[src/rtl/remote_tx.sv]
// Keyfob transmitter: debounces a raw push-button and, for each new press,
// sends one start/id/seq/parity/stop frame on a single idle-low wire.
module remote_tx #(
   parameter int unsigned BIT_CYCLES = 4,
   parameter int unsigned DEBOUNCE   = 3,
   parameter int unsigned GAP_BITS   = 2
) (
   input  logic       clk,
   input  logic       rst,
   input  logic       button,
   input  logic [7:0] id,
   output logic       tx,
   output logic       busy,
   output logic [1:0] seq,
   output logic       frame_done
);

   localparam int unsigned CYC_W   = $clog2(BIT_CYCLES);
   localparam int unsigned CNT_W   = $clog2(DEBOUNCE + 1);
   localparam int unsigned IDX_MAX = (GAP_BITS > 10) ? GAP_BITS : 10;
   localparam int unsigned IDX_W   = $clog2(IDX_MAX);

   localparam logic [CYC_W-1:0] CYC_LAST  = CYC_W'(BIT_CYCLES - 1);
   localparam logic [CYC_W-1:0] CYC_PRE   = CYC_W'(BIT_CYCLES - 2);
   localparam logic [CNT_W-1:0] DEB_MAX   = CNT_W'(DEBOUNCE);
   localparam logic [IDX_W-1:0] DATA_LAST = IDX_W'(9);
   localparam logic [IDX_W-1:0] GAP_LAST  = IDX_W'(GAP_BITS - 1);

   typedef enum logic [2:0] {
      S_IDLE,
      S_START,
      S_DATA,
      S_PARITY,
      S_STOP,
      S_GAP
   } state_t;

   state_t           state;
   logic [1:0]       sync_q;
   logic [CNT_W-1:0] deb_cnt;
   logic             deb;
   logic             deb_q;
   logic             pending;
   logic [CYC_W-1:0] cyc;
   logic [IDX_W-1:0] idx;
   logic [9:0]       shreg;
   logic             par;

   logic btn_s_c;
   logic press_c;
   logic bit_end_c;
   logic gap_end_c;
   logic start_c;

   assign btn_s_c   = sync_q[1];
   assign press_c   = deb & ~deb_q;
   assign bit_end_c = (cyc == CYC_LAST);
   assign gap_end_c = (state == S_GAP) && bit_end_c && (idx == GAP_LAST);
   assign start_c   = ((state == S_IDLE) && press_c) ||
                      (gap_end_c && (pending || press_c));

   // Two-flop synchroniser on the asynchronous button.
   always_ff @(posedge clk) begin
      if (rst) sync_q <= '0;
      else     sync_q <= {sync_q[0], button};
   end

   // Saturating run-length counter; any low sample drops the level at once.
   always_ff @(posedge clk) begin
      if (rst) begin
         deb_cnt <= '0;
         deb     <= 1'b0;
         deb_q   <= 1'b0;
      end else begin
         deb_q <= deb;
         if (btn_s_c) begin
            if (deb_cnt != DEB_MAX) deb_cnt <= deb_cnt + CNT_W'(1);
            if (32'(deb_cnt) + 32'd1 >= DEBOUNCE) deb <= 1'b1;
         end else begin
            deb_cnt <= '0;
            deb     <= 1'b0;
         end
      end
   end

   // Frame sequencer; tx is registered so it only moves on bit boundaries.
   always_ff @(posedge clk) begin
      if (rst) begin
         state      <= S_IDLE;
         tx         <= 1'b0;
         busy       <= 1'b0;
         seq        <= 2'd0;
         frame_done <= 1'b0;
         pending    <= 1'b0;
         cyc        <= '0;
         idx        <= '0;
         shreg      <= '0;
         par        <= 1'b0;
      end else if (start_c) begin
         state      <= S_START;
         tx         <= 1'b1;
         busy       <= 1'b1;
         frame_done <= 1'b0;
         pending    <= 1'b0;
         cyc        <= '0;
         idx        <= '0;
         shreg      <= {id, seq};
         par        <= ^{id, seq};
      end else begin
         frame_done <= 1'b0;
         // One-deep queue of presses that arrive while a frame is in flight.
         if (press_c && busy && !pending) pending <= 1'b1;
         if (state == S_IDLE) cyc <= '0;
         else                 cyc <= bit_end_c ? '0 : cyc + CYC_W'(1);

         case (state)
            S_START: begin
               if (bit_end_c) begin
                  state <= S_DATA;
                  idx   <= '0;
                  tx    <= shreg[9];
                  shreg <= {shreg[8:0], 1'b0};
               end
            end
            S_DATA: begin
               if (bit_end_c) begin
                  if (idx == DATA_LAST) begin
                     state <= S_PARITY;
                     tx    <= par;
                  end else begin
                     idx   <= idx + IDX_W'(1);
                     tx    <= shreg[9];
                     shreg <= {shreg[8:0], 1'b0};
                  end
               end
            end
            S_PARITY: begin
               if (bit_end_c) begin
                  state <= S_STOP;
                  tx    <= 1'b0;
               end
            end
            S_STOP: begin
               if (cyc == CYC_PRE) frame_done <= 1'b1;
               if (bit_end_c) begin
                  state <= S_GAP;
                  idx   <= '0;
                  seq   <= seq + 2'd1;
               end
            end
            S_GAP: begin
               if (bit_end_c) begin
                  if (idx == GAP_LAST) begin
                     state <= S_IDLE;
                     busy  <= 1'b0;
                  end else begin
                     idx <= idx + IDX_W'(1);
                  end
               end
            end
            default: begin
               state <= S_IDLE;
            end
         endcase
      end
   end

endmodule

[config.mk]
export PLATFORM = ihp-sg13g2
export DESIGN_NAME = remote_tx
export DESIGN_NICKNAME = d
export VERILOG_FILES = /design/src/rtl/remote_tx.sv
export SDC_FILE = /design/constraint.sdc
export NUM_CORES = 1
export LEC_CHECK = 0
export BUFFER_PORTS_ARGS = -buffer_cell sg13g2_buf_4
export CORE_MARGIN = 25
export CORE_UTILIZATION = 50
export DETAILED_ROUTE_END_ITERATION = 8
export PLACE_DENSITY = 0.77
export SLEW_MARGIN = 10
export SYNTH_ARGS = -nofsm -noshare
export SYNTH_HDL_FRONTEND = slang
export SYNTH_SLANG_ARGS = --single-unit
[constraint.sdc]
create_clock -name clk -period 1.4 [get_ports clk]
set_input_delay 0.21 -clock clk [delete_from_list [all_inputs] [get_ports clk]]
set_output_delay 0.21 -clock clk [all_outputs]
set_load 0.01 [all_outputs]
# == After elaboration in Yosys (flattened, before gate mapping) ==
# Cells that the tools add are included.
# classes
n_addsub,5
n_mul,0
div,0
magnitude_cmp,1
eq_ne,28
n_shift,0
mux,31
bitwise_logic,5
n_reduce_logical,29
# op_table
operator,count
$mux 10,4
$mux 3,7
$ne 3x3->1 const B,7
$mux 4,5
$pmux 10 s2,1
$ne 2x2->1 const B,9
$pmux 3 s5,1
$reduce_and 7->1,2
$pmux 4 s3,1
$mux 1,11
$reduce_xor 10->1,1
$reduce_and 4->1,2
$add 2x1->2 const B,3
$eq 3x2->1 const B,2
$eq 3x3->1 const B,2
$logic_and 1x1->1,6
$reduce_and 3->1,2
$reduce_and 6->1,1
$reduce_bool 2->1,3
$reduce_bool 3->1,2
$reduce_or 2->1,3
$add 4x1->4 const B,1
$eq 2x2->1 const B,2
$eq 4x1->1 const B,1
15 further kinds,20
# word_totals
regBits,32
latch_bits,0
ram_bits,0
romBits,0
input_bits,11
out_inout_bits,5
word_cells,114
mem_count,0

# == Logic depth before layout (Yosys ltp) ==
# Gate-level depths: netlist (run 1).
# depth
word_depth,7
mapped_depth,8
ltp_nobuf,5

# == Worst setup path before layout (run 1) ==
# OpenSTA, ideal clock, no wires.
# synth_timing
path_kind,flip-flop to flip-flop
from,reg state[1]
to,reg shreg[5]
setup_time_ns,0.127
arrival_ns,0.971
required_ns,1.273
slack_ns,0.302
stages_incl_launch_ff,9
path_buffers,3
synth_period_minus_slack_ns,1.098
path_cell_list,dfrbpq_1 -> buf_16 -> nand3b_1 -> a21oi_2 -> a21o_2 -> buf_8 -> buf_16 -> a221oi_1 -> a21oi_1
# synth_between
elab_chain_len,7
word_cells_on_any_way,16
cone_classes,6 x eq/ne; 2 x mux; 8 x reduce/logical
# synth_lines
element,line_no,rtl
start: declaration,38,state_t state;
start signal: assignment,89,state <= S_IDLE;
start signal: assignment,100,state <= S_START;
start signal: assignment,119,state <= S_DATA;
$eq 3x3->1,58,assign gap_end_c = (state == S_GAP) && bit_end_c && (idx == GAP_LAST);
$logic_and 1x1->1 (2 in series),58,
$logic_and 1x1->1,60,(gap_end_c && (pending || press_c));
$logic_or 1x1->1,59,assign start_c = ((state == S_IDLE) && press_c) ||
$ne 3x3->1 (no line) / $reduce_bool 3->1 (equally long branches),n/a,
$reduce_and 4->1 (no line),n/a,
end signal: assignment,107,"shreg <= {id, seq};"
end signal: assignment,122,"shreg <= {shreg[8:0], 1'b0};"
end signal: assignment,133,"shreg <= {shreg[8:0], 1'b0};"
end: declaration,46,logic [9:0] shreg;
# Several ways; a longest one is shown, not always the timed one.
# A chain may end at the register's enable or synchronous reset.

# == Final worst setup path (run 1) ==
# layout_timing
from,reg idx[0]
to,reg tx
# layout_between
elab_chain_len,6
word_cells_on_any_way,14
cone_classes,5 x eq/ne; 4 x mux; 5 x reduce/logical
# layout_lines
element,line_no,rtl
start: declaration,45,logic [IDX_W-1:0] idx;
start signal: assignment,131,idx <= idx + IDX_W'(1);
start signal: assignment,157,idx <= idx + IDX_W'(1);
$eq 4x1->1,58,
$logic_and 1x1->1,58,
$logic_and 1x1->1,60,
$logic_or 1x1->1,59,
$ne 3x3->1 (no line) / $reduce_bool 4->1 (equally long branches),n/a,
$reduce_and 4->1 (no line),n/a,
end signal: assignment,121,tx <= shreg[9];
end signal: assignment,129,tx <= par;
end signal: assignment,132,tx <= shreg[9];
end: declaration,12,"output logic tx,"
# Several ways; a longest one is shown, not always the timed one. The select of a mux whose other input is x is not followed.

==> results of run 1 <==
## worst max path at each step
| stage | to | slack [ns] | depth (start not counted) |
|---|---|---|---|
| 2_1_floorplan | shreg[5] | 0.30 | 8 |
| 3_3_place_gp | tx | 0.18 | 7 |
| 3_5_place_dp | tx | 0.12 | 7 |
| 4_1_cts | tx | 0.11 | 7 |
| 5_1_grt | tx | 0.001 | 7 |
| 6_report | tx | 0.11 | 7 |
## where the power goes
part	internal (uW)	switching [uW]	total [uW]
combinational	30.0	35.2	65.2
clock	234	211	445
sequential	1240	0.566	1240
## cell type report
cell class / count / share of cell area, %
timing repair buffer: 34 / 9.14
multi-input combinational: 165 / 40.5
clock buffer: 9 / 3.24
tie: 32 / 5.76
sequential: 32 / 38.9
inverter: 18 / 2.43
## synthesized netlist by cell type
cell,number,area (um^2)
sg13g2_buf_2,3,27.2
sg13g2_nor2b_2,1,12.7
sg13g2_or2_2,1,10.9
sg13g2_buf_8,2,47.2
sg13g2_nor2_1,27,196
sg13g2_nand3b_1,4,50.8
sg13g2_xnor2_1,13,189
sg13g2_inv_1,18,98.0
sg13g2_buf_16,2,90.7
sg13g2_buf_1,4,29.0
sg13g2_nand2_1,20,145
sg13g2_a21oi_2,1,14.5
sg13g2_dfrbpq_1,32,1570
sg13g2_a21o_1,1,12.7
sg13g2_xor2_1,2,29.0
sg13g2_and2_1,5,45.4
sg13g2_nand2b_1,5,45.4
sg13g2_buf_4,3,43.5
sg13g2_o21ai_1,11,99.8
sg13g2_and4_1,1,14.5
sg13g2_nor2b_1,3,27.2
sg13g2_a21o_2,1,14.5
sg13g2_a21oi_1,26,236
sg13g2_and3_1,2,25.4
sg13g2_nand3_1,3,27.2
sg13g2_a221oi_1,13,189
sg13g2_tiehi,1,7.26
sg13g2_and3_2,1,12.7
sg13g2_a22oi_1,1,10.8
sg13g2_nand4_1,4,43.5
sg13g2_nor3_1,17,154
sg13g2_or2_1,1,9.07
sg13g2_mux2_1,1,18.1
## logic make-up (layout without fill, tap and decap cells)
family | Yosys count | count (layout)
AOI/OAI and AO/OA | 54 | 54
xor gates and xnor gates | 15 | 15
buffers and inverters | 32 | 61
and+or+nand+nor | 95 | 95
other | 1 | 32
muxes | 1 | 1
DFF | 32 | 32
## worst max-delay path: stages (launching register included)
cell             delay [ns]
sg13g2_dfrbpq_1        0.23
sg13g2_nor2b_2         0.15
sg13g2_nand3b_1        0.12
sg13g2_buf_2           0.14
sg13g2_buf_1           0.15
sg13g2_mux2_1          0.15
sg13g2_a221oi_1        0.13
sg13g2_o21ai_1         0.09
## registers in the layout, indices dropped and copies added (netlist names)
signal	flops
deb_cnt	2
idx	4
deb	1
seq	2
cyc	2
frame_done	1
state	3
shreg	10
tx	1
busy	1
deb_q	1
pending	1
par	1
sync_q	2
## routing by layer
| layer | vias to the layer above | part of all wire [%] | GRT usage (%) |
|---|---|---|---|
| Metal5 | - | 0 | 0 |
| Metal1 | 903 | - | - |
| Metal2 | 711 | 55 | 12.8 |
| Metal4 | 0 | 3.8 | 0.155 |
| Metal3 | 41 | 41 | 7.59 |
## metrics by stage
stage / instance area (um^2) / cells / hold slack, ns
global route: 4030 / 290 / 0.119
finish: 4030 / 290 / 0.143
floorplan: 3770 / 261 / 0.246
detailed placement: 3900 / 281 / 0.253
CTS: 4030 / 290 / 0.131
global placement: 3900 / 281 / 0.248
==> flow_results.xml, run 1 <==
<?xml version="1.0" encoding="UTF-8"?>
<metrics>
  <group name="run_status">
    <metric name="run_status" unit="">complete, no violations</metric>
  </group>
  <group name="finish">
    <metric name="area_growth_syn_to_layout" unit="%">13.7</metric>
    <metric name="leading_cell_types_in_the_layout_fill_and_taps_excluded" unit="">sg13g2_dfrbpq_1, sg13g2_tiehi, sg13g2_nor2_1, sg13g2_a21oi_1, sg13g2_buf_4</metric>
    <metric name="fillCellCount" unit="">367</metric>
    <metric name="antennaDiodeCount" unit="">0</metric>
    <metric name="area_used_by_multi_input_combinational_logic" unit="um^2">1630</metric>
    <metric name="finalNetCount" unit="">303</metric>
    <metric name="post_route_cells_drive_above_1_share" unit="%">11.4</metric>
    <metric name="post-route-util" unit="%">60.8</metric>
    <metric name="seq_area" unit="um^2">1570</metric>
  </group>
  <group name="clocking">
    <metric name="post_cts_resize_count" unit="">0</metric>
    <metric name="cts-root-buf" unit="">sg13g2_buf_4</metric>
    <metric name="cts-buffers-inserted" unit="">9</metric>
    <metric name="number_of_buffers_between_clock_root_and_the_deepest_sink" unit="">2</metric>
    <metric name="clock_latency" unit="ns">0.22</metric>
    <metric name="worst_setup_hold_path_clk_slew" unit="ns">0.04</metric>
    <metric name="clock_sinks" unit="">32</metric>
    <metric name="hold_bufs_at_cts" unit="">0</metric>
    <metric name="ctsHtreeMaxLevel" unit="">3</metric>
    <metric name="cts_setup_buffers" unit="">0</metric>
    <metric name="tritoncts" unit="">done</metric>
  </group>
  <group name="setup_path">
    <metric name="r2r_start" unit="">idx[0]</metric>
    <metric name="endpoint_kind" unit="">flip-flop</metric>
    <metric name="critPathKind" unit="">reg2reg</metric>
    <metric name="critical_path.reg2reg.endpoint" unit="">tx</metric>
    <metric name="worst-endpoint-required" unit="ns">1.50</metric>
    <metric name="worstSetupStartpoint" unit="">idx[0]</metric>
    <metric name="worst-r2r-setup-slack" unit="ns">0.11</metric>
    <metric name="crit_fanout" unit="">8</metric>
    <metric name="cp-start-kind" unit="">flip-flop</metric>
    <metric name="worst-endpoint-arrival" unit="ns">1.39</metric>
    <metric name="reg2regPathDepth" unit="">7</metric>
  </group>
  <group name="global_routing">
    <metric name="grt_start_max_net_pins" unit="">9</metric>
    <metric name="grt_remaining_overflow" unit="">0</metric>
    <metric name="overall_fraction_of_global_route_tracks_in_use" unit="%">4.98</metric>
    <metric name="grt_pass1_wl" unit="mm">9.95</metric>
    <metric name="grt_pass1_vias" unit="">1672</metric>
    <metric name="grt_antenna_before_repair" unit="">0</metric>
  </group>
  <group name="hold_path">
    <metric name="worst_hold_path_type" unit="">in2reg</metric>
    <metric name="holdCritStartpoint" unit="">button</metric>
    <metric name="worst_hold_path.endpoint" unit="">sync_q[0]</metric>
    <metric name="hold-path-cell-count" unit="">2</metric>
  </group>
  <group name="flow_run">
    <metric name="max_cap_viol_count" unit="">0</metric>
  </group>
  <group name="floorplan">
    <metric name="chipWidth" unit="um">134</metric>
    <metric name="initial_utilization" unit="%">53.4</metric>
    <metric name="tap_cells" unit="">0</metric>
    <metric name="fp.dieArea" unit="um^2">18000</metric>
    <metric name="die_h" unit="um">134</metric>
    <metric name="core-area" unit="um^2">6630</metric>
    <metric name="io_pins" unit="">16</metric>
    <metric name="std_cell_rows" unit="">21</metric>
  </group>
  <group name="sta">
    <metric name="final.setup.worst_slack" unit="ns">0.113</metric>
    <metric name="timing.final.crit_period" unit="ns">1.29</metric>
    <metric name="setup_viol_count_final" unit="">0</metric>
    <metric name="setup-tns-final" unit="ns">0</metric>
    <metric name="relative_slew_slack" unit="%">89.1</metric>
    <metric name="maxClockFrequency" unit="GHz">0.777</metric>
    <metric name="rsz_0062_raised_after_global_routing" unit="">no</metric>
    <metric name="hold_viol" unit="">0</metric>
    <metric name="timing.final.max_slew_violations" unit="">0</metric>
    <metric name="worst_slew_pin_slew" unit="ns">0.273</metric>
    <metric name="drv_fanout" unit="">0</metric>
    <metric name="timing.final.crit_share" unit="%">91.9</metric>
    <metric name="fin_worst_skew" unit="ns">0.00538</metric>
  </group>
  <group name="yosys">
    <metric name="ys_warn_count" unit="">1</metric>
    <metric name="xor_xnor_portion_of_the_synthesized_cell_area" unit="%">6.14</metric>
    <metric name="synth.yosys.seq_area_share" unit="%">44.2</metric>
    <metric name="post_synth.cell_area_avg" unit="um^2">15.4</metric>
    <metric name="count_of_different_cell_masters_after_synthesis" unit="">33</metric>
    <metric name="synth.mux.area_fraction" unit="%">0.512</metric>
    <metric name="synthesis.instances" unit="">230</metric>
    <metric name="synthSimpleGateAreaFrac" unit="%">23.1</metric>
    <metric name="share_of_the_synthesized_area_in_compound_gates_ao_oa_aoi_oai" unit="%">16.3</metric>
    <metric name="synth.cell_area" unit="um^2">3540</metric>
    <metric name="postSynthRegisterBits" unit="">32</metric>
    <metric name="main_combinational_cell_family_by_area_after_synthesis" unit="">simple AND/OR/NAND/NOR gates</metric>
  </group>
  <group name="detailed_routing">
    <metric name="metal3_length" unit="mm">2.42</metric>
    <metric name="detail_route.wl_per_cell" unit="um">20.3</metric>
    <metric name="metal4WireLength" unit="um">221</metric>
    <metric name="finalWirelength" unit="mm">5.88</metric>
    <metric name="route.detailed.vias_per_inst" unit="">5.71</metric>
    <metric name="num_vias" unit="">1655</metric>
    <metric name="route.layer.metal2.wl" unit="mm">3.24</metric>
    <metric name="antenna_violating_nets_post_route" unit="">0</metric>
    <metric name="drc" unit="">0</metric>
    <metric name="drtIter0Drc" unit="">128</metric>
    <metric name="firstDrtPassIters" unit="">4</metric>
  </group>
  <group name="pwr">
    <metric name="power_leakage" unit="uW">0.176</metric>
    <metric name="power.total" unit="uW">1750</metric>
    <metric name="pwr_density_cell" unit="nW/um^2">434</metric>
    <metric name="max_ir_drop_vdd" unit="mV">2.05</metric>
  </group>
  <group name="place">
    <metric name="gp_congestion" unit="">0.467</metric>
    <metric name="pre_cts_ws" unit="ns">0.120</metric>
    <metric name="io_buffer_count" unit="">15</metric>
    <metric name="place.detailed.hpwl" unit="mm">4.69</metric>
  </group>
</metrics>
Note: power is estimated with default switching activity, not from simulation.
==> run 2, diff against run 1 <==
--- a/config.mk
+++ b/config.mk
@@ -10,6 +10,7 @@
 export CORE_UTILIZATION = 50
 export DETAILED_ROUTE_END_ITERATION = 8
 export PLACE_DENSITY = 0.77
+export REMOVE_ABC_BUFFERS = 1
 export SLEW_MARGIN = 10
 export SYNTH_ARGS = -nofsm -noshare
 export SYNTH_HDL_FRONTEND = slang
==> run 2 against run 1 <==
  * Sequential share of layout area barely moved
  * Total power rose by 0.16%
  * Cell count did not move
  * Sequential power barely moved
  * Critical path depth did not move
  * Worst setup slack improved by 0.0039 ns
  * Wire length rose by 2.0%
  * Via count rose by 1.2%
  * Critical endpoint is now shreg[4]
  * Largest power group unchanged
==> flow_results.xml, run 2 (same netlist as run 1, synthesis figures left out) <==
<?xml version="1.0" encoding="UTF-8"?>
<metrics>
  <group name="place">
    <metric name="gp_congestion" unit="">0.482</metric>
    <metric name="post_dp_cell_area" unit="um^2">3870</metric>
    <metric name="io_buffer_count" unit="">15</metric>
    <metric name="pre_cts_ws" unit="ns">0.114</metric>
    <metric name="place.detailed.hpwl" unit="mm">4.67</metric>
  </group>
  <group name="sta">
    <metric name="rsz_0062_raised_after_global_routing" unit="">no</metric>
    <metric name="relative_slew_slack" unit="%">89.2</metric>
    <metric name="timing.final.max_slew_violations" unit="">0</metric>
    <metric name="final.setup.worst_slack" unit="ns">0.117</metric>
    <metric name="hold_viol" unit="">0</metric>
    <metric name="setup_viol_count_final" unit="">0</metric>
    <metric name="fin_worst_skew" unit="ns">0.00556</metric>
    <metric name="timing.final.crit_share" unit="%">91.7</metric>
    <metric name="maxClockFrequency" unit="GHz">0.779</metric>
    <metric name="drv_fanout" unit="">0</metric>
    <metric name="setup-tns-final" unit="ns">0</metric>
    <metric name="worst_slew_pin_slew" unit="ns">0.272</metric>
    <metric name="timing.final.crit_period" unit="ns">1.28</metric>
  </group>
  <group name="finish">
    <metric name="seq_area" unit="um^2">1570</metric>
    <metric name="area_growth_syn_to_layout" unit="%">13.8</metric>
    <metric name="area_used_by_multi_input_combinational_logic" unit="um^2">1640</metric>
    <metric name="antennaDiodeCount" unit="">0</metric>
    <metric name="max_flop_register" unit="">shreg</metric>
    <metric name="finalNetCount" unit="">303</metric>
    <metric name="largest_register_ff_count" unit="">10</metric>
    <metric name="leading_cell_types_in_the_layout_fill_and_taps_excluded" unit="">sg13g2_dfrbpq_1, sg13g2_tiehi, sg13g2_nor2_1, sg13g2_a21oi_1, sg13g2_buf_4</metric>
    <metric name="top_regs" unit="">shreg: 10 flops, idx: 4 flops, state: 3 flops</metric>
    <metric name="design_area" unit="um^2">4030</metric>
    <metric name="fillCellCount" unit="">381</metric>
    <metric name="post_route_cells_drive_above_1_share" unit="%">11.0</metric>
  </group>
  <group name="setup_path">
    <metric name="critPathKind" unit="">reg2reg</metric>
    <metric name="cp-start-kind" unit="">flip-flop</metric>
    <metric name="crit_fanout" unit="">8</metric>
    <metric name="worst-endpoint-required" unit="ns">1.49</metric>
    <metric name="worst-endpoint-arrival" unit="ns">1.38</metric>
    <metric name="endpoint_kind" unit="">flip-flop</metric>
  </group>
  <group name="clocking">
    <metric name="number_of_buffers_between_clock_root_and_the_deepest_sink" unit="">2</metric>
    <metric name="clock_latency" unit="ns">0.22</metric>
    <metric name="clock_sinks" unit="">32</metric>
    <metric name="tritoncts" unit="">done</metric>
    <metric name="cts-buffers-inserted" unit="">9</metric>
    <metric name="ctsHtreeMaxLevel" unit="">3</metric>
    <metric name="cts-root-buf" unit="">sg13g2_buf_4</metric>
    <metric name="worst_setup_hold_path_clk_slew" unit="ns">0.04</metric>
  </group>
  <group name="floorplan">
    <metric name="initial_utilization" unit="%">53.4</metric>
    <metric name="tap_cells" unit="">0</metric>
    <metric name="core-area" unit="um^2">6630</metric>
    <metric name="chipWidth" unit="um">134</metric>
    <metric name="std_cell_rows" unit="">21</metric>
    <metric name="io_pins" unit="">16</metric>
    <metric name="fp.dieArea" unit="um^2">18000</metric>
    <metric name="die_h" unit="um">134</metric>
  </group>
  <group name="global_routing">
    <metric name="grt_pass1_vias" unit="">1707</metric>
    <metric name="grt_remaining_overflow" unit="">0</metric>
    <metric name="grt_antenna_before_repair" unit="">0</metric>
    <metric name="overall_fraction_of_global_route_tracks_in_use" unit="%">4.86</metric>
    <metric name="grt_pass1_wl" unit="mm">9.85</metric>
    <metric name="grt_start_max_net_pins" unit="">9</metric>
  </group>
  <group name="run_status">
    <metric name="run_status" unit="">complete, no violations</metric>
  </group>
  <group name="hold_path">
    <metric name="worst_hold_path_type" unit="">in2reg</metric>
  </group>
  <group name="detailed_routing">
    <metric name="finalWirelength" unit="mm">6.00</metric>
    <metric name="drc" unit="">0</metric>
    <metric name="drtIter0Drc" unit="">86</metric>
    <metric name="route.detailed.vias_per_inst" unit="">5.78</metric>
    <metric name="detail_route.wl_per_cell" unit="um">20.7</metric>
    <metric name="firstDrtPassIters" unit="">4</metric>
    <metric name="antenna_violating_nets_post_route" unit="">0</metric>
    <metric name="num_vias" unit="">1675</metric>
  </group>
  <group name="flow_run">
    <metric name="max_cap_viol_count" unit="">0</metric>
  </group>
  <group name="pwr">
    <metric name="pwr_density_cell" unit="nW/um^2">435</metric>
    <metric name="power_leakage" unit="uW">0.174</metric>
    <metric name="max_ir_drop_vdd" unit="mV">6.49</metric>
  </group>
</metrics>
run 2: worst max-delay path, stage by stage (launching register included):
cell	delay (ns)
sg13g2_dfrbpq_1	0.24
sg13g2_nor2b_2	0.18
sg13g2_nand3b_1	0.13
sg13g2_buf_1	0.15
sg13g2_buf_1	0.17
sg13g2_nor3_1	0.13
sg13g2_a221oi_1	0.06
sg13g2_a21oi_1	0.08
run 2: per-stage QoR:
stage               hold slack (ns)  power [uW]  instances  utilization, %
finish                        0.140        1750        290            60.8
global route                  0.118        1820        290            60.8
CTS                           0.131        1770        287            60.4
detailed placement            0.259        1320        278            58.4
global placement              0.253        1320        278            58.4
floorplan                     0.243        1290        247               -
run 2: power breakdown:
| part | switching (uW) | total (uW) | internal [uW] |
|---|---|---|---|
| combinational | 34.8 | 65.2 | 30.3 |
| clock | 213 | 448 | 235 |
| sequential | 0.658 | 1240 | 1240 |
run 2: layout make-up:
type / instances / share of cell area [%]
flip-flops and latches: 32 / 38.9
inverters: 18 / 2.43
tie cells: 32 / 5.76
multi-input cells: 165 / 40.7
repair buffers: 34 / 9.04
clock buffers: 9 / 3.24
run 2: path summary, 6_finish.rpt:
path | depth (start not counted) | end | startpoint | slack, ns
worst min register to register | 1 | sync_q[1] | sync_q[0] | 0.27
worst max-delay path | 7 | shreg[4] | idx[0] | 0.12
worst min-delay path | 2 | sync_q[0] | button | 0.14
worst max register to register | 7 | shreg[4] | idx[0] | 0.12
run 2: repair_timing:
| item | 4_1_cts | 5_1_grt |
|---|---|---|
| setup buffers | 0 | 3 |
| endpoints found under the setup margin | 0 | 7 |
| gates resized for setup | 0 | 1 |
| hold buffers | 0 | 0 |
run 2: layer usage:
metal,GRT usage (%),share of wire (%),wire length [um],up-vias
Metal3,8.07,45,2710,36
Metal5,0,0.28,17,-
Metal2,11.8,52,3150,733
Metal1,-,-,-,900
Metal4,0,2.2,129,6
==> run 3, diff against run 2 <==
--- a/config.mk
+++ b/config.mk
@@ -5,10 +5,13 @@
 export SDC_FILE = /design/constraint.sdc
 export NUM_CORES = 1
 export LEC_CHECK = 0
+export ABC_AREA = 0
 export BUFFER_PORTS_ARGS = -buffer_cell sg13g2_buf_4
 export CORE_MARGIN = 25
 export CORE_UTILIZATION = 50
 export DETAILED_ROUTE_END_ITERATION = 8
+export GPL_TIMING_DRIVEN = 0
+export HOLD_SLACK_MARGIN = 0.06
 export PLACE_DENSITY = 0.77
 export REMOVE_ABC_BUFFERS = 1
 export SLEW_MARGIN = 10
==> run 3 against run 2 <==
  * Register-to-register slack barely moved
  * Worst setup slack barely moved
  * Critical path type unchanged
  * Flip-flop and latch count unchanged
  * Cell count is 1.0% higher
  * Clock power is 2% lower
  * Critical path depth is the same
  * Core utilization grew 0.49 points
  * Sequential share of layout area shrank 0.27 points
  * Via count unchanged
  * Die area did not move
  * Wire length grew 1.0%
==> flow_results.xml, run 3 (same netlist as run 1, synthesis figures left out) <==
<?xml version="1.0" encoding="UTF-8"?>
<metrics>
  <group name="run_status">
    <metric name="run_status" unit="">complete, no violations</metric>
  </group>
  <group name="clocking">
    <metric name="cts-buffers-inserted" unit="">9</metric>
    <metric name="clock_latency" unit="ns">0.23</metric>
    <metric name="number_of_buffers_between_clock_root_and_the_deepest_sink" unit="">2</metric>
    <metric name="tritoncts" unit="">done</metric>
    <metric name="worst_setup_hold_path_clk_slew" unit="ns">0.04</metric>
    <metric name="clock_sinks" unit="">32</metric>
    <metric name="ctsHtreeMaxLevel" unit="">3</metric>
    <metric name="cts-root-buf" unit="">sg13g2_buf_4</metric>
  </group>
  <group name="sta">
    <metric name="setup-tns-final" unit="ns">0</metric>
    <metric name="maxClockFrequency" unit="GHz">0.779</metric>
    <metric name="hold_viol" unit="">0</metric>
    <metric name="setup_viol_count_final" unit="">0</metric>
    <metric name="rsz_0062_raised_after_global_routing" unit="">no</metric>
    <metric name="fin_worst_skew" unit="ns">0.00460</metric>
    <metric name="worst_slew_pin_slew" unit="ns">0.432</metric>
    <metric name="relative_slew_slack" unit="%">82.8</metric>
    <metric name="worst_hold_slack" unit="ns">0.137</metric>
    <metric name="drv_fanout" unit="">0</metric>
    <metric name="timing.final.crit_share" unit="%">91.6</metric>
    <metric name="timing.final.max_slew_violations" unit="">0</metric>
    <metric name="timing.final.crit_period" unit="ns">1.28</metric>
  </group>
  <group name="detailed_routing">
    <metric name="antenna_violating_nets_post_route" unit="">0</metric>
    <metric name="drtIter0Drc" unit="">73</metric>
    <metric name="num_vias" unit="">1675</metric>
    <metric name="route.detailed.vias_per_inst" unit="">5.72</metric>
    <metric name="finalWirelength" unit="mm">6.06</metric>
    <metric name="firstDrtPassIters" unit="">4</metric>
    <metric name="drc" unit="">0</metric>
    <metric name="detail_route.wl_per_cell" unit="um">20.7</metric>
  </group>
  <group name="finish">
    <metric name="layout.cells.non_filler" unit="">293</metric>
    <metric name="antennaDiodeCount" unit="">0</metric>
    <metric name="largest_register_ff_count" unit="">10</metric>
    <metric name="leading_cell_types_in_the_layout_fill_and_taps_excluded" unit="">sg13g2_tiehi, sg13g2_dfrbpq_1, sg13g2_nor2_1, sg13g2_a21oi_1, sg13g2_buf_4</metric>
    <metric name="post_route_cells_drive_above_1_share" unit="%">13.0</metric>
    <metric name="top_regs" unit="">shreg: 10 flops, idx: 4 flops, state: 3 flops</metric>
    <metric name="finalNetCount" unit="">306</metric>
    <metric name="area_growth_syn_to_layout" unit="%">14.7</metric>
    <metric name="mostFrequentLayoutCell" unit="">sg13g2_tiehi</metric>
    <metric name="max_flop_register" unit="">shreg</metric>
  </group>
  <group name="place">
    <metric name="io_buffer_count" unit="">15</metric>
    <metric name="placed_cells" unit="">278</metric>
    <metric name="gp_congestion" unit="">0.479</metric>
    <metric name="place.detailed.hpwl" unit="mm">4.51</metric>
  </group>
  <group name="setup_path">
    <metric name="worst-endpoint-required" unit="ns">1.49</metric>
    <metric name="timing.critical_path.cells" unit="">buf_2 &gt; xnor2_1 &gt; nor2_1 &gt; a221oi_1 &gt; buf_1 &gt; nand2_1 &gt; a21oi_1</metric>
    <metric name="crit_fanout" unit="">8</metric>
    <metric name="critical-path-slowest-cell" unit="">sg13g2_buf_1</metric>
    <metric name="cpLargestDelayFamily" unit="">buffers and inverters</metric>
    <metric name="worst-r2r-setup-slack" unit="ns">0.12</metric>
    <metric name="reg2regPathDepth" unit="">7</metric>
    <metric name="critical-path-max-stage-delay" unit="ns">0.24</metric>
    <metric name="critPathKind" unit="">reg2reg</metric>
    <metric name="critical_path.reg2reg.endpoint" unit="">shreg[4]</metric>
    <metric name="r2r_start" unit="">state[0]</metric>
    <metric name="worst-endpoint-arrival" unit="ns">1.37</metric>
    <metric name="endpoint_kind" unit="">flip-flop</metric>
    <metric name="cp-start-kind" unit="">flip-flop</metric>
    <metric name="path_buf_inv" unit="">2</metric>
  </group>
  <group name="hold_path">
    <metric name="hold-path-cell-count" unit="">2</metric>
    <metric name="worst_hold_path_type" unit="">in2reg</metric>
    <metric name="holdCritStartpoint" unit="">button</metric>
    <metric name="worst_hold_path.endpoint" unit="">sync_q[0]</metric>
  </group>
  <group name="global_routing">
    <metric name="global_route_metal2_usage" unit="%">11.9</metric>
    <metric name="grt_most_used_layer" unit="">Metal2</metric>
    <metric name="use_metal3" unit="%">8.20</metric>
    <metric name="grt_start_max_net_pins" unit="">9</metric>
    <metric name="grt_pass1_vias" unit="">1719</metric>
    <metric name="grt_remaining_overflow" unit="">0</metric>
    <metric name="grt_pass1_wl" unit="mm">9.96</metric>
    <metric name="overall_fraction_of_global_route_tracks_in_use" unit="%">4.95</metric>
    <metric name="grt_antenna_before_repair" unit="">0</metric>
    <metric name="global_route.usage.metal4" unit="%">0.129</metric>
  </group>
  <group name="flow_run">
    <metric name="max_cap_viol_count" unit="">0</metric>
  </group>
  <group name="pwr">
    <metric name="max_ir_drop_vdd" unit="mV">5.53</metric>
    <metric name="pwr_density_cell" unit="nW/um^2">429</metric>
    <metric name="power_leakage" unit="uW">0.176</metric>
    <metric name="power.total" unit="uW">1740</metric>
  </group>
  <group name="floorplan">
    <metric name="die_h" unit="um">134</metric>
    <metric name="initial_utilization" unit="%">53.4</metric>
    <metric name="core-area" unit="um^2">6630</metric>
    <metric name="fp.dieArea" unit="um^2">18000</metric>
    <metric name="std_cell_rows" unit="">21</metric>
    <metric name="tap_cells" unit="">0</metric>
    <metric name="chipWidth" unit="um">134</metric>
    <metric name="io_pins" unit="">16</metric>
  </group>
</metrics>
==> run 3: changes by cell type in the layout (fill, tap and decap cells not counted), sizes merged <==
cell | before | now
buf | 43 | 46
==> run 3: what timing repair did <==
action	in CTS	in global routing
hold buffers	0	0
cloned	0	0
pin swaps	2	1
gates resized for setup	6	4
setup buffers	3	4
setup endpoints to repair	15	9
==> run 3: area by class of cell <==
class	count	area (um^2)
inverters	18	98.0
fillers	368	2560
flip-flops and latches	32	1570
clock buffers	9	131
tie cells	32	232
repair buffers	37	396
multi-input cells	165	1640
==> run 3: where the power goes <==
part           switching, uW  internal, uW
Sequential             0.605          1240
Clock                    204           234
Combinational           35.8          30.3
Total                    241          1500
==> run 3: worst max-delay path by stage <==
| stage | startpoint | to | cells past startpoint |
|---|---|---|---|
| global route | state[1] | shreg[1] | 7 |
| detailed placement | state[1] | shreg[8] | 8 |
| floorplan | idx[0] | shreg[1] | 5 |
| global placement | idx[0] | shreg[8] | 5 |
| finish | state[0] | shreg[4] | 7 |
| CTS | state[0] | shreg[4] | 8 |
==> run 3: metal layers <==
layer	wire, um	up-vias
Metal5	0	-
Metal4	208	0
Metal3	2750	43
Metal2	3100	726
Metal1	-	906
==> run 3: worst register-to-register path, stage delays in order (launching register included) <==
cell             delay, ns
sg13g2_dfrbpq_1       0.22
sg13g2_buf_2          0.15
sg13g2_xnor2_1        0.12
sg13g2_nor2_1         0.07
sg13g2_a221oi_1       0.17
sg13g2_buf_1          0.24
sg13g2_nand2_1        0.09
sg13g2_a21oi_1        0.09
==> run 3: through the flow <==
| stage | worst slack [ns] | instance area (um^2) | util [%] |
|---|---|---|---|
| finish | 0.117 | 4070 | 61.3 |
| CTS | 0.000406 | 4030 | 60.8 |
| floorplan | 0.0226 | 3530 | - |
| global route | 0.00268 | 4070 | 61.3 |
| global placement | -0.384 | 3750 | 56.5 |
| detailed placement | -0.216 | 3860 | 58.3 |
